File: src/rtl/clock_period_meter.sv
// Half-period meter for a slow toggle signal: synchronizes sig_in, measures the distance between
// edges in clk_in cycles, declares lock on a stable rate and flags a sticky timeout when edges stop.
module clock_period_meter #(
  parameter int MAX_COUNT  = 1024,
  parameter int LOCK_COUNT = 4,
  parameter int CNT_W      = $clog2(MAX_COUNT + 1)
) (
  input  logic             clk_in,
  input  logic             reset_n,
  input  logic             enable,
  input  logic             sig_in,
  output logic             rise_pulse,
  output logic             fall_pulse,
  output logic [CNT_W-1:0] half_period,
  output logic             period_valid,
  output logic             locked,
  output logic             timeout,
  output logic [1:0]       state_dbg
);

  // period_valid is a one-cycle strobe with no ready: the consumer must take half_period
  // in the cycle period_valid is high, there is no back-pressure.

  localparam int M_W = $clog2(LOCK_COUNT + 1);
  localparam logic [CNT_W-1:0] MAX_C  = CNT_W'(MAX_COUNT);
  localparam logic [M_W-1:0]   LOCK_M = M_W'(LOCK_COUNT);

  typedef enum logic [1:0] {
    IDLE    = 2'd0,
    ACQUIRE = 2'd1,
    MEASURE = 2'd2,
    LOCKED  = 2'd3
  } state_t;

  state_t           state;
  logic             s1, s2, s3;
  logic [CNT_W-1:0] hp_cnt;
  logic [M_W-1:0]   match;
  logic             edge_det, rise, fall;

  assign edge_det  = s2 ^ s3;
  assign rise      = s2 & ~s3;
  assign fall      = ~s2 & s3;
  assign state_dbg = state;

  always_ff @(posedge clk_in or negedge reset_n) begin
    if (!reset_n) begin
      state        <= IDLE;
      s1           <= 1'b0;
      s2           <= 1'b0;
      s3           <= 1'b0;
      hp_cnt       <= '0;
      match        <= '0;
      half_period  <= '0;
      period_valid <= 1'b0;
      locked       <= 1'b0;
      timeout      <= 1'b0;
      rise_pulse   <= 1'b0;
      fall_pulse   <= 1'b0;
    end else begin
      // Synchronizer keeps running in IDLE so no stale edge appears when enable rises.
      s1           <= sig_in;
      s2           <= s1;
      s3           <= s2;
      rise_pulse   <= 1'b0;
      fall_pulse   <= 1'b0;
      period_valid <= 1'b0;
      if (!enable) begin
        state   <= IDLE;
        hp_cnt  <= '0;
        match   <= '0;
        locked  <= 1'b0;
        timeout <= 1'b0;
      end else begin
        case (state)
          IDLE: begin
            hp_cnt <= '0;
            match  <= '0;
            locked <= 1'b0;
            state  <= ACQUIRE;
          end
          default: begin
            rise_pulse <= rise;
            fall_pulse <= fall;
            if (edge_det) begin
              // An edge wins over saturation, so a MAX_COUNT interval is a valid measurement.
              hp_cnt  <= CNT_W'(1);
              timeout <= 1'b0;
              if (state == ACQUIRE) begin
                state <= MEASURE;
              end else begin
                half_period  <= hp_cnt;
                period_valid <= 1'b1;
                if (hp_cnt == half_period) begin
                  if (match >= LOCK_M - M_W'(1)) begin
                    match  <= LOCK_M;
                    locked <= 1'b1;
                    state  <= LOCKED;
                  end else begin
                    match <= match + M_W'(1);
                  end
                end else begin
                  match  <= M_W'(1);
                  locked <= 1'b0;
                  state  <= MEASURE;
                end
              end
            end else if (hp_cnt == MAX_C) begin
              timeout <= 1'b1;
              locked  <= 1'b0;
              match   <= '0;
              state   <= ACQUIRE;
            end else begin
              hp_cnt <= hp_cnt + CNT_W'(1);
            end
          end
        endcase
      end
    end
  end

endmodule

File: config.mk
export PLATFORM = asap7
export DESIGN_NAME = clock_period_meter
export DESIGN_NICKNAME = d
export VERILOG_FILES = /design/src/rtl/clock_period_meter.sv
export SDC_FILE = /design/constraint.sdc
export NUM_CORES = 1
export LEC_CHECK = 0
export BUFFER_PORTS_ARGS = -buffer_cell BUFx4_ASAP7_75t_R
export CAP_MARGIN = 20
export CORE_MARGIN = 2
export CORE_UTILIZATION = 63
export CORNER = BC
export DETAILED_ROUTE_END_ITERATION = 12
export PLACE_DENSITY_LB_ADDON = 0.1
export SYNTH_ARGS = -nofsm -noshare
export SYNTH_HDL_FRONTEND = slang
export SYNTH_SLANG_ARGS = --single-unit
File: constraint.sdc
# times in ps, capacitances in fF
create_clock -name clk_in -period 468 [get_ports clk_in]
set_clock_uncertainty 10 [all_clocks]
set_input_delay 93.6 -clock clk_in [delete_from_list [all_inputs] [get_ports clk_in]]
set_output_delay 93.6 -clock clk_in [all_outputs]
set_load 0.5 [all_outputs]
==> results.yml, run 1 <==
outcome:
  status: "finished, final reports clean"
global_routing:
  grt-ovfl-total: 0
  grt_pass1_wl_um: 738
  grt_pass1_vias: 1513
  grt_usage: 0.05168
  grt_start_max_net_pins: 36
timing:
  fin_crit_sh: 0.5595
  worst_slew_pin_slew_ps: 152.2
  max_freq_mhz: 3819
  min_period_ps: 261.8
  whs_ps: 23.24
  slew_viol_final: 0
  final.setup.tns_ps: 0
  rsz0062_at_grt: "false"
  fin_ws_ps: 206.2
  finalHoldViolations: 0
  setup_viol: 0
  slew-limit-headroom: 0.5243
worst_setup_path:
  path_class: "in -> reg"
  cp-start-kind: "primary input"
  cp_data_arrival_time_ps: 277
  critPathRequiredTime_ps: 483
  cp-end-kind: "flip-flop"
  cp_max_fo: 24
route:
  m3WireLength_um: 226
  vias: 1688
  ant_nets: 0
  via_per_inst: 6.138
  top_layer_used: "M5"
  wirelength_um: 436
  wl_per_cell_um: 1.585
  route.m4.wl_um: 36
  wl_m2_um: 162
  drcViolationCount: 0
  drtIter0Drc: 5
  dr.pass1.iters: 4
clocking:
  cts_setup_buffers: 0
  post_cts_resized: 0
  cts_tree: "built"
  h-tree-depth: 2
  cts_buffers: 5
  cts_root_buf: "BUFx2"
  cts.sinks: 35
  clk_pin_slew_ps: 24
  ctsHoldBuffers: 0
  clock_latency_ps: 38
  cts_max_path_buffers: 2
cells_and_area:
  final_cells: 275
  final_util: 0.8021
  area_growth_pct: 20.54
  drive_above_1_share: 0.3013
  final_nets: 232
  antenna_cells: 0
yosys:
  ys_ff_latch: 35
  syn-instance-count: 173
  synth_top_area_frac: 0.5039
  synth-seq-area-share: 0.5039
  avgSynthCellArea_um2: 0.1522
  synthTopCellsByArea: "DFFASRHQNx1 50%, XOR2x2 7.9%, NAND2x1 6.3%"
  synth_warnings: 1
  synth_area_um2: 26.33
  yosys.area.top_type: "DFFASRHQNx1"
  synth_cell_types: 32
place:
  place_inst: 267
  portBuffers: 21
  routabilityCongestion: 0.5070
  dp_hpwl_um: 333.4
  place_ws_ps: 164.5
floorplan:
  chipHeight_um: 10.46
  pin_count: 22
  start_util: 0.6654
  core_area_um2: 39.57
  rows: 23
  die_area_um2: 109.5
  die_w_um: 10.46
power:
  vdd_ir_drop_max_v: 0.003035
  p_per_area_nw_per_um2: 10460
  p_leak_nw: 15.64
min_path:
  min_path_type: "reg -> reg"
flow_run:
  max_cap_viol_count: 0
## layer usage
metal  GRT usage  vias to the layer above
M1             -                      636
M2        0.1082                      919
M3        0.1066                      116
M4       0.02114                       17
M5       0.01575                        0
M6             0                        0
M7             0                        -
## where the power goes
| group | leakage [nW] | internal, W | total [W] | switching (W) |
|---|---|---|---|---|
| logic | 10.9 | 0.0000750 | 0.000114 | 0.0000385 |
| registers | 3.79 | 0.000108 | 0.000124 | 0.0000161 |
| clock network | 0.902 | 0.0000575 | 0.0000944 | 0.0000370 |
| total | 15.6 | 0.000240 | 0.000332 | 0.0000915 |
## worst max-delay path, cell delays in order
cell and delay [ps]:
BUFx4 17, INVx1 16, OR3x1 19, INVx1 57, NAND2x1 35, OA211x2 25, AO21x1 12
## synth_stat cells, drive strengths merged
cell type and number:
OA21 14, AND5 1, DFFASRHQN 35, XOR2 13
AOI21 2, NAND2 19, AND4 3, AO21 3
INV 27, OAI21 3, NOR2 3, AND3 10
OA211 1, AOI22 2, OR5 2, XNOR2 2
BUF 7, OR2 2, OR3 10, AND2 5
TIEHI 1, OR4 4, OAI22 4
## cell families (layout without fill, tap and decap cells)
logic type | count (synthesis) | after routing | share of synthesized area
AOI/OAI and AO/OA | 29 | 29 | 0.1240
buffers and inverters | 34 | 56 | 0.06866
and+or+nand+nor | 59 | 59 | 0.2099
xor gates and xnor gates | 15 | 15 | 0.09192
other | 1 | 35 | 0.001661
DFF | 35 | 35 | 0.5039
## through the flow
| step | power [W] | area, µm² |
|---|---|---|
| 2_1_floorplan | 0.0001990 | 27.82 |
| 5_1_grt | 0.0003433 | 31.74 |
| 6_report | 0.0003319 | 31.74 |
| 3_3_place_gp | 0.0002385 | 30.68 |
| 4_1_cts | 0.0003345 | 31.74 |
| 3_5_place_dp | 0.0002406 | 30.68 |
## final cells by class
cell class | count | area, µm²
Fill cell | 185 | 7.829
Inverter | 27 | 1.181
Timing Repair Buffer | 21 | 2.143
Tie cell | 35 | 1.531
Multi-Input combinational cell | 103 | 11.21
Sequential cell | 35 | 13.27
Tap cell | 46 | 1.341
Clock buffer | 8 | 1.064
## flip-flops by register name (all words and copies together) (netlist names)
signal	cells
half_period	11
hp_cnt	11
match	3
state_dbg	2
fall_pulse	1
locked	1
period_valid	1
rise_pulse	1
s1	1
s2	1
s3	1
timeout	1
## cell usage in the layout (no fill, tap or decap), types with 3 or more instances in the layout
cell / count
DFFASRHQNx1: 35
TIEHIx1: 35
INVx1: 27
BUFx4: 21
NAND2x1: 19
OA21x2: 14
XOR2x2: 13
AND3x1: 10
OR3x1: 8
BUFx2: 5
AND2x2: 4
OAI22x1: 4
AO21x1: 3
OR4x1: 3
NOR2x1: 3
OAI21x1: 3
BUFx12: 3
## path summary, 6_finish.rpt
path                              start            to  slack, ps  depth (start not counted)
worst max-delay path             enable  state_dbg[1]        206                          7
worst min-delay path                 s1            s2         23                          1
worst max register to register       s2  state_dbg[1]        215                          6
worst min register to register       s1            s2         23                          1
max in group asynchronous       reset_n    fall_pulse        377                          1
min in group asynchronous       reset_n  period_valid         54                          1
No activity file was read; power rests on OpenSTA's default activity.
==> run 2: changes to the inputs <==
--- a/config.mk
+++ b/config.mk
@@ -8,7 +8,7 @@
 export BUFFER_PORTS_ARGS = -buffer_cell BUFx4_ASAP7_75t_R
 export CAP_MARGIN = 20
 export CORE_MARGIN = 2
-export CORE_UTILIZATION = 63
+export CORE_UTILIZATION = 53
 export CORNER = BC
 export DETAILED_ROUTE_END_ITERATION = 12
 export PLACE_DENSITY_LB_ADDON = 0.1
==> constraint.sdc (replaced) <==
# times in ps, capacitances in fF
create_clock -name clk_in -period 220 [get_ports clk_in]
set_clock_uncertainty 10 [all_clocks]
set_input_delay 44 -clock clk_in [delete_from_list [all_inputs] [get_ports clk_in]]
set_output_delay 44 -clock clk_in [all_outputs]
set_load 0.5 [all_outputs]
==> results.yml, run 2 (synthesis gave the netlist of run 1 again) <==
floorplan:
  core_area_um2: 47.02
  start_util: 0.5600
  pin_count: 22
  rows: 25
  die_w_um: 11.05
  chipHeight_um: 11.05
  die_area_um2: 122.1
timing:
  final.setup.tns_ps: 0
  setup_viol: 0
  fin_ws_ps: 2.847
  fin_crit_sh: 0.9871
  finalHoldViolations: 0
  slew-limit-headroom: 0.7883
  worst_slew_pin_slew_ps: 67.75
  min_period_ps: 217.2
  slew_viol_final: 0
  max_freq_mhz: 4605
clocking:
  cts_max_path_buffers: 2
  cts_buffers: 5
  h-tree-depth: 2
  post_cts_resized: 0
  cts_tree: "built"
  clock_latency_ps: 38
  clk_pin_slew_ps: 22
  cts_root_buf: "BUFx2"
  cts.sinks: 35
worst_setup_path:
  cp-start-kind: "flip-flop"
  cp_data_arrival_time_ps: 232
  max_stage_delay_ps: 56
  path_class: "reg -> reg"
  regToRegSetupSlack_ps: 3
  cp_max_fo: 5
  timing.rr.end: "hp_cnt[10]"
  crit_slowest_cell: "DFFASRHQNx1"
  cp_cell_sequence: "OR5x1 -> OR3x2 -> OR4x2 -> XNOR2x1 -> AND2x4"
  critPathRequiredTime_ps: 235
  rr_startpoint: "hp_cnt[4]"
  cp-end-kind: "flip-flop"
  reg2reg_depth: 5
global_routing:
  grt_start_max_net_pins: 36
  grt-ovfl-total: 0
  grt_pass1_wl_um: 785
  grt_pass1_vias: 1685
  grt_usage: 0.04869
place:
  place_ws_ps: 4.312
  portBuffers: 21
  placed_area_um2: 31.90
  routabilityCongestion: 0.5571
  dp_hpwl_um: 356.8
route:
  wirelength_um: 462
  wl_per_cell_um: 1.556
  drtIter0Drc: 30
  drcViolationCount: 0
  dr.pass1.iters: 4
  ant_nets: 0
  via_per_inst: 5.949
  vias: 1767
cells_and_area:
  antenna_cells: 0
  final_util: 0.7060
  seqCellArea_um2: 13.27
  multi_input_area_um2: 11.21
  fin_area_um2: 33.20
  drive_above_1_share: 0.3522
  final_cell_mix: "35 x DFFASRHQNx1, 35 x TIEHIx1, 27 x INVx1"
  area_growth_pct: 26.08
  reg_top3: "half_period: 11 flops, hp_cnt: 11 flops, match: 3 flops"
  final_nets: 250
  fill_cells: 254
min_path:
  min_path_type: "in -> async"
power:
  p_per_area_nw_per_um2: 19960
  p_switching_w: 0.0001935
  p_comb_frac: 0.374
  swShare: 0.2919
  p_clk_frac: 0.230
  pwr-share-seq: 0.396
  power.internal_w: 0.0004692
  vdd_ir_drop_max_v: 0.003547
  p_leak_nw: 17.90
flow_run:
  max_cap_viol_count: 0
outcome:
  status: "finished, final reports clean"
-- run 2: changes by cell type in the layout (fill, tap and decap cells not counted) --
cell    change
BUFx8       +2
BUFx3      +16
BUFx6f      +1
BUFx2       +2
BUFx12      -3
-- run 2: critical path, delay by kind of cell (launching register included) --
kind                      cells  cell delay (ps)
and+or+nand+nor               4              126
DFF                           1               56
xor gates and xnor gates      1               11
-- run 2: metrics by stage --
step | total power [W] | hold slack, ps | instances
floorplan | 0.0004233 | 17.10 | 207
global placement | 0.0005133 | 21.53 | 283
detailed placement | 0.0005170 | 22.34 | 283
CTS | 0.0006669 | 5.617 | 293
global route | 0.0006883 | 0.8343 | 297
finish | 0.0006627 | 2.823 | 297
-- run 2: area by class of cell --
type | count | share of cell area
Clock buffer | 8 | 0.02372
Tie cell | 35 | 0.04611
Sequential cell | 35 | 0.3996
Multi-Input combinational cell | 103 | 0.3377
Timing Repair Buffer | 39 | 0.1133
Tap cell | 50 | 0.04392
Inverter | 27 | 0.03557
-- run 2: repair_timing --
action                     in CTS  in global routing
setup endpoints to repair       1                  1
hold buffers                    1                  0
setup buffers                   1                  4
pin swaps                       0                  3
hold endpoints to repair        1                  0
gates cloned                    0                  0
-- run 2: worst max path at each step --
stage,start,to,slack [ps],depth (start not counted)
after CTS,hp_cnt[4],hp_cnt[10],0.8,5
after detailed placement,hp_cnt[3],hp_cnt[10],4,5
after global placement,hp_cnt[3],hp_cnt[10],7,5
after floorplan,hp_cnt[2],hp_cnt[10],4,6
final,hp_cnt[4],hp_cnt[10],3,5
after global routing,hp_cnt[4],hp_cnt[10],-1,5
-- run 2: layer usage --
metal / track usage / wire length, µm / vias to the layer above
M1: - / - / 672
M2: 0.1002 / 159 / 970
M3: 0.1048 / 251 / 108
M4: 0.01859 / 40 / 17
M5: 0.01173 / 10 / 0
M6: 0 / 0 / 0
M7: 0 / 0 / -
-- run 2: power groups by stage --
| stage | Sequential [W] | Combinational [W] | Clock, W |
|---|---|---|---|
| 2_1_floorplan | 0.000263 | 0.000160 | 0 |
| 3_3_place_gp | 0.000267 | 0.000246 | 0 |
| 3_5_place_dp | 0.000269 | 0.000248 | 0 |
| 4_1_cts | 0.000263 | 0.000250 | 0.000154 |
| 5_1_grt | 0.000266 | 0.000261 | 0.000162 |
| 6_report | 0.000263 | 0.000248 | 0.000152 |
==> run 3: changes to the inputs <==
--- a/config.mk
+++ b/config.mk
@@ -8,8 +8,9 @@
 export BUFFER_PORTS_ARGS = -buffer_cell BUFx4_ASAP7_75t_R
 export CAP_MARGIN = 20
 export CORE_MARGIN = 2
-export CORE_UTILIZATION = 53
+export CORE_UTILIZATION = 50
 export CORNER = BC
+export CTS_CLUSTER_SIZE = 40
 export DETAILED_ROUTE_END_ITERATION = 12
 export PLACE_DENSITY_LB_ADDON = 0.1
 export SYNTH_ARGS = -nofsm -noshare
==> results.yml, run 3 (synthesis gave the netlist of run 1 again) <==
outcome:
  status: "finished, final reports clean"
worst_setup_path:
  crit_slowest_cell: "DFFASRHQNx1"
  max_stage_delay_ps: 57
  path_buf_inv: 1
  cp_max_fo: 5
  cp_cell_sequence: "XOR2x2 -> OR4x1 -> OR3x2 -> BUFx3 -> OR3x1 -> AOI22x1"
  cp_data_arrival_time_ps: 229
  path_class: "reg -> reg"
  critical-path-top-delay-family: "simple AND/OR/NAND/NOR gates"
  cp-end-kind: "flip-flop"
  cp-start-kind: "flip-flop"
  critPathRequiredTime_ps: 235
timing:
  min_period_ps: 214.5
  worst_slew_pin_slew_ps: 62.53
  rsz0062_at_grt: "false"
  finalHoldViolations: 0
  final.setup.tns_ps: 0
  slew_viol_final: 0
  fin_crit_sh: 0.9748
  slew-limit-headroom: 0.8046
  whs_ps: 3.637
  setup_viol: 0
  max_freq_mhz: 4663
cells_and_area:
  antenna_cells: 0
  final_cell_mix: "35 x DFFASRHQNx1, 35 x TIEHIx1, 27 x INVx1"
  seqCellArea_um2: 13.27
  drive_above_1_share: 0.3589
  area_growth_pct: 26.75
  fin_area_um2: 33.37
  multi_input_area_um2: 11.23
  fill_cells: 287
  reg_top3: "half_period: 11 flops, hp_cnt: 11 flops, match: 3 flops"
  final_nets: 251
  final_cells: 300
floorplan:
  start_util: 0.5223
  rows: 26
  pin_count: 22
  die_area_um2: 126.7
  chipHeight_um: 11.26
  die_w_um: 11.26
  core_area_um2: 50.42
power:
  p_comb_frac: 0.370
  swShare: 0.3008
  p_leak_nw: 18.07
  pwr-share-seq: 0.393
  vdd_ir_drop_max_v: 0.003376
  power.internal_w: 0.0004667
  p_per_area_nw_per_um2: 20000
  total_power_w: 0.0006675
  p_clk_frac: 0.237
  p_switching_w: 0.0002008
global_routing:
  grt_start_max_net_pins: 36
  grt_util_m4: 0.02053
  grt_busiest_layer: "M2"
  grt_usage: 0.04764
  grt-ovfl-total: 0
  use_m2: 0.1007
  use_m3: 0.09917
  grt_pass1_wl_um: 774
  grt_pass1_vias: 1641
clocking:
  h-tree-depth: 2
  clk_pin_slew_ps: 25
  cts_tree: "built"
  cts_max_path_buffers: 2
  clock_latency_ps: 39
  cts.sinks: 35
  cts_buffers: 5
  cts_root_buf: "BUFx2"
route:
  dr.pass1.iters: 3
  drcViolationCount: 0
  wl_per_cell_um: 1.587
  via_per_inst: 5.853
  wirelength_um: 476
  drtIter0Drc: 51
  vias: 1756
  ant_nets: 0
place:
  routabilityCongestion: 0.5508
  place_inst: 288
  dp_hpwl_um: 373.6
  portBuffers: 21
  placed_area_um2: 32.22
flow_run:
  max_cap_viol_count: 0
min_path:
  min_path_type: "in -> async"
run 3: changes by cell type in the layout (fill, tap and decap cells not counted):
cell   previous run  this run
OR3x1             8         7
BUFx2             7         6
BUFx3            16        17
INVx4             0         1
OR3x2             1         2
run 3: what timing repair did:
item,in CTS,in global routing
hold endpoints to repair,1,0
setup endpoints to repair,0,5
hold buffers,1,0
gates resized for setup,0,1
setup buffers,0,3
run 3: power by group through the flow:
stage	sequential [W]	clock [W]	combinational [W]
global route	0.000265	0.000167	0.000259
global placement	0.000267	0	0.000246
finish	0.000262	0.000158	0.000247
detailed placement	0.000269	0	0.000248
CTS	0.000263	0.000159	0.000249
floorplan	0.000263	0	0.000160
run 3: path summary, 6_finish.rpt:
check	start	slack (ps)	end	depth (start not counted)
setup / recovery	hp_cnt[3]	6	state_dbg[0]	6
hold / removal	reset_n	4	half_period[5]	1
setup reg to reg	hp_cnt[3]	6	state_dbg[0]	6
hold reg to reg	s1	23	s2	1
max in group asynchronous	reset_n	179	hp_cnt[1]	1
min in group clk_in	sig_in	8	s1	2
run 3: per-layer routing:
layer | up-vias | wire length (µm)
M1 | 673 | -
M2 | 990 | 183
M3 | 75 | 251
M4 | 18 | 34
M5 | 0 | 8
M6 | 0 | 0
M7 | - | 0
run 3: layout make-up:
type | count | area share
Timing Repair Buffer | 40 | 0.1153
Tie cell | 35 | 0.04587
Sequential cell | 35 | 0.3976
Clock inverter | 1 | 0.002621
Tap cell | 52 | 0.04543
Inverter | 27 | 0.03539
Clock buffer | 7 | 0.02141
Multi-Input combinational cell | 103 | 0.3364
run 3: stage by stage:
stage,utilization,worst slack (ps)
2_1_floorplan,-,4.025
3_3_place_gp,0.6391,7.552
3_5_place_dp,0.6391,7.032
4_1_cts,0.6564,1.276
5_1_grt,0.6619,1.654
6_report,0.6619,5.539
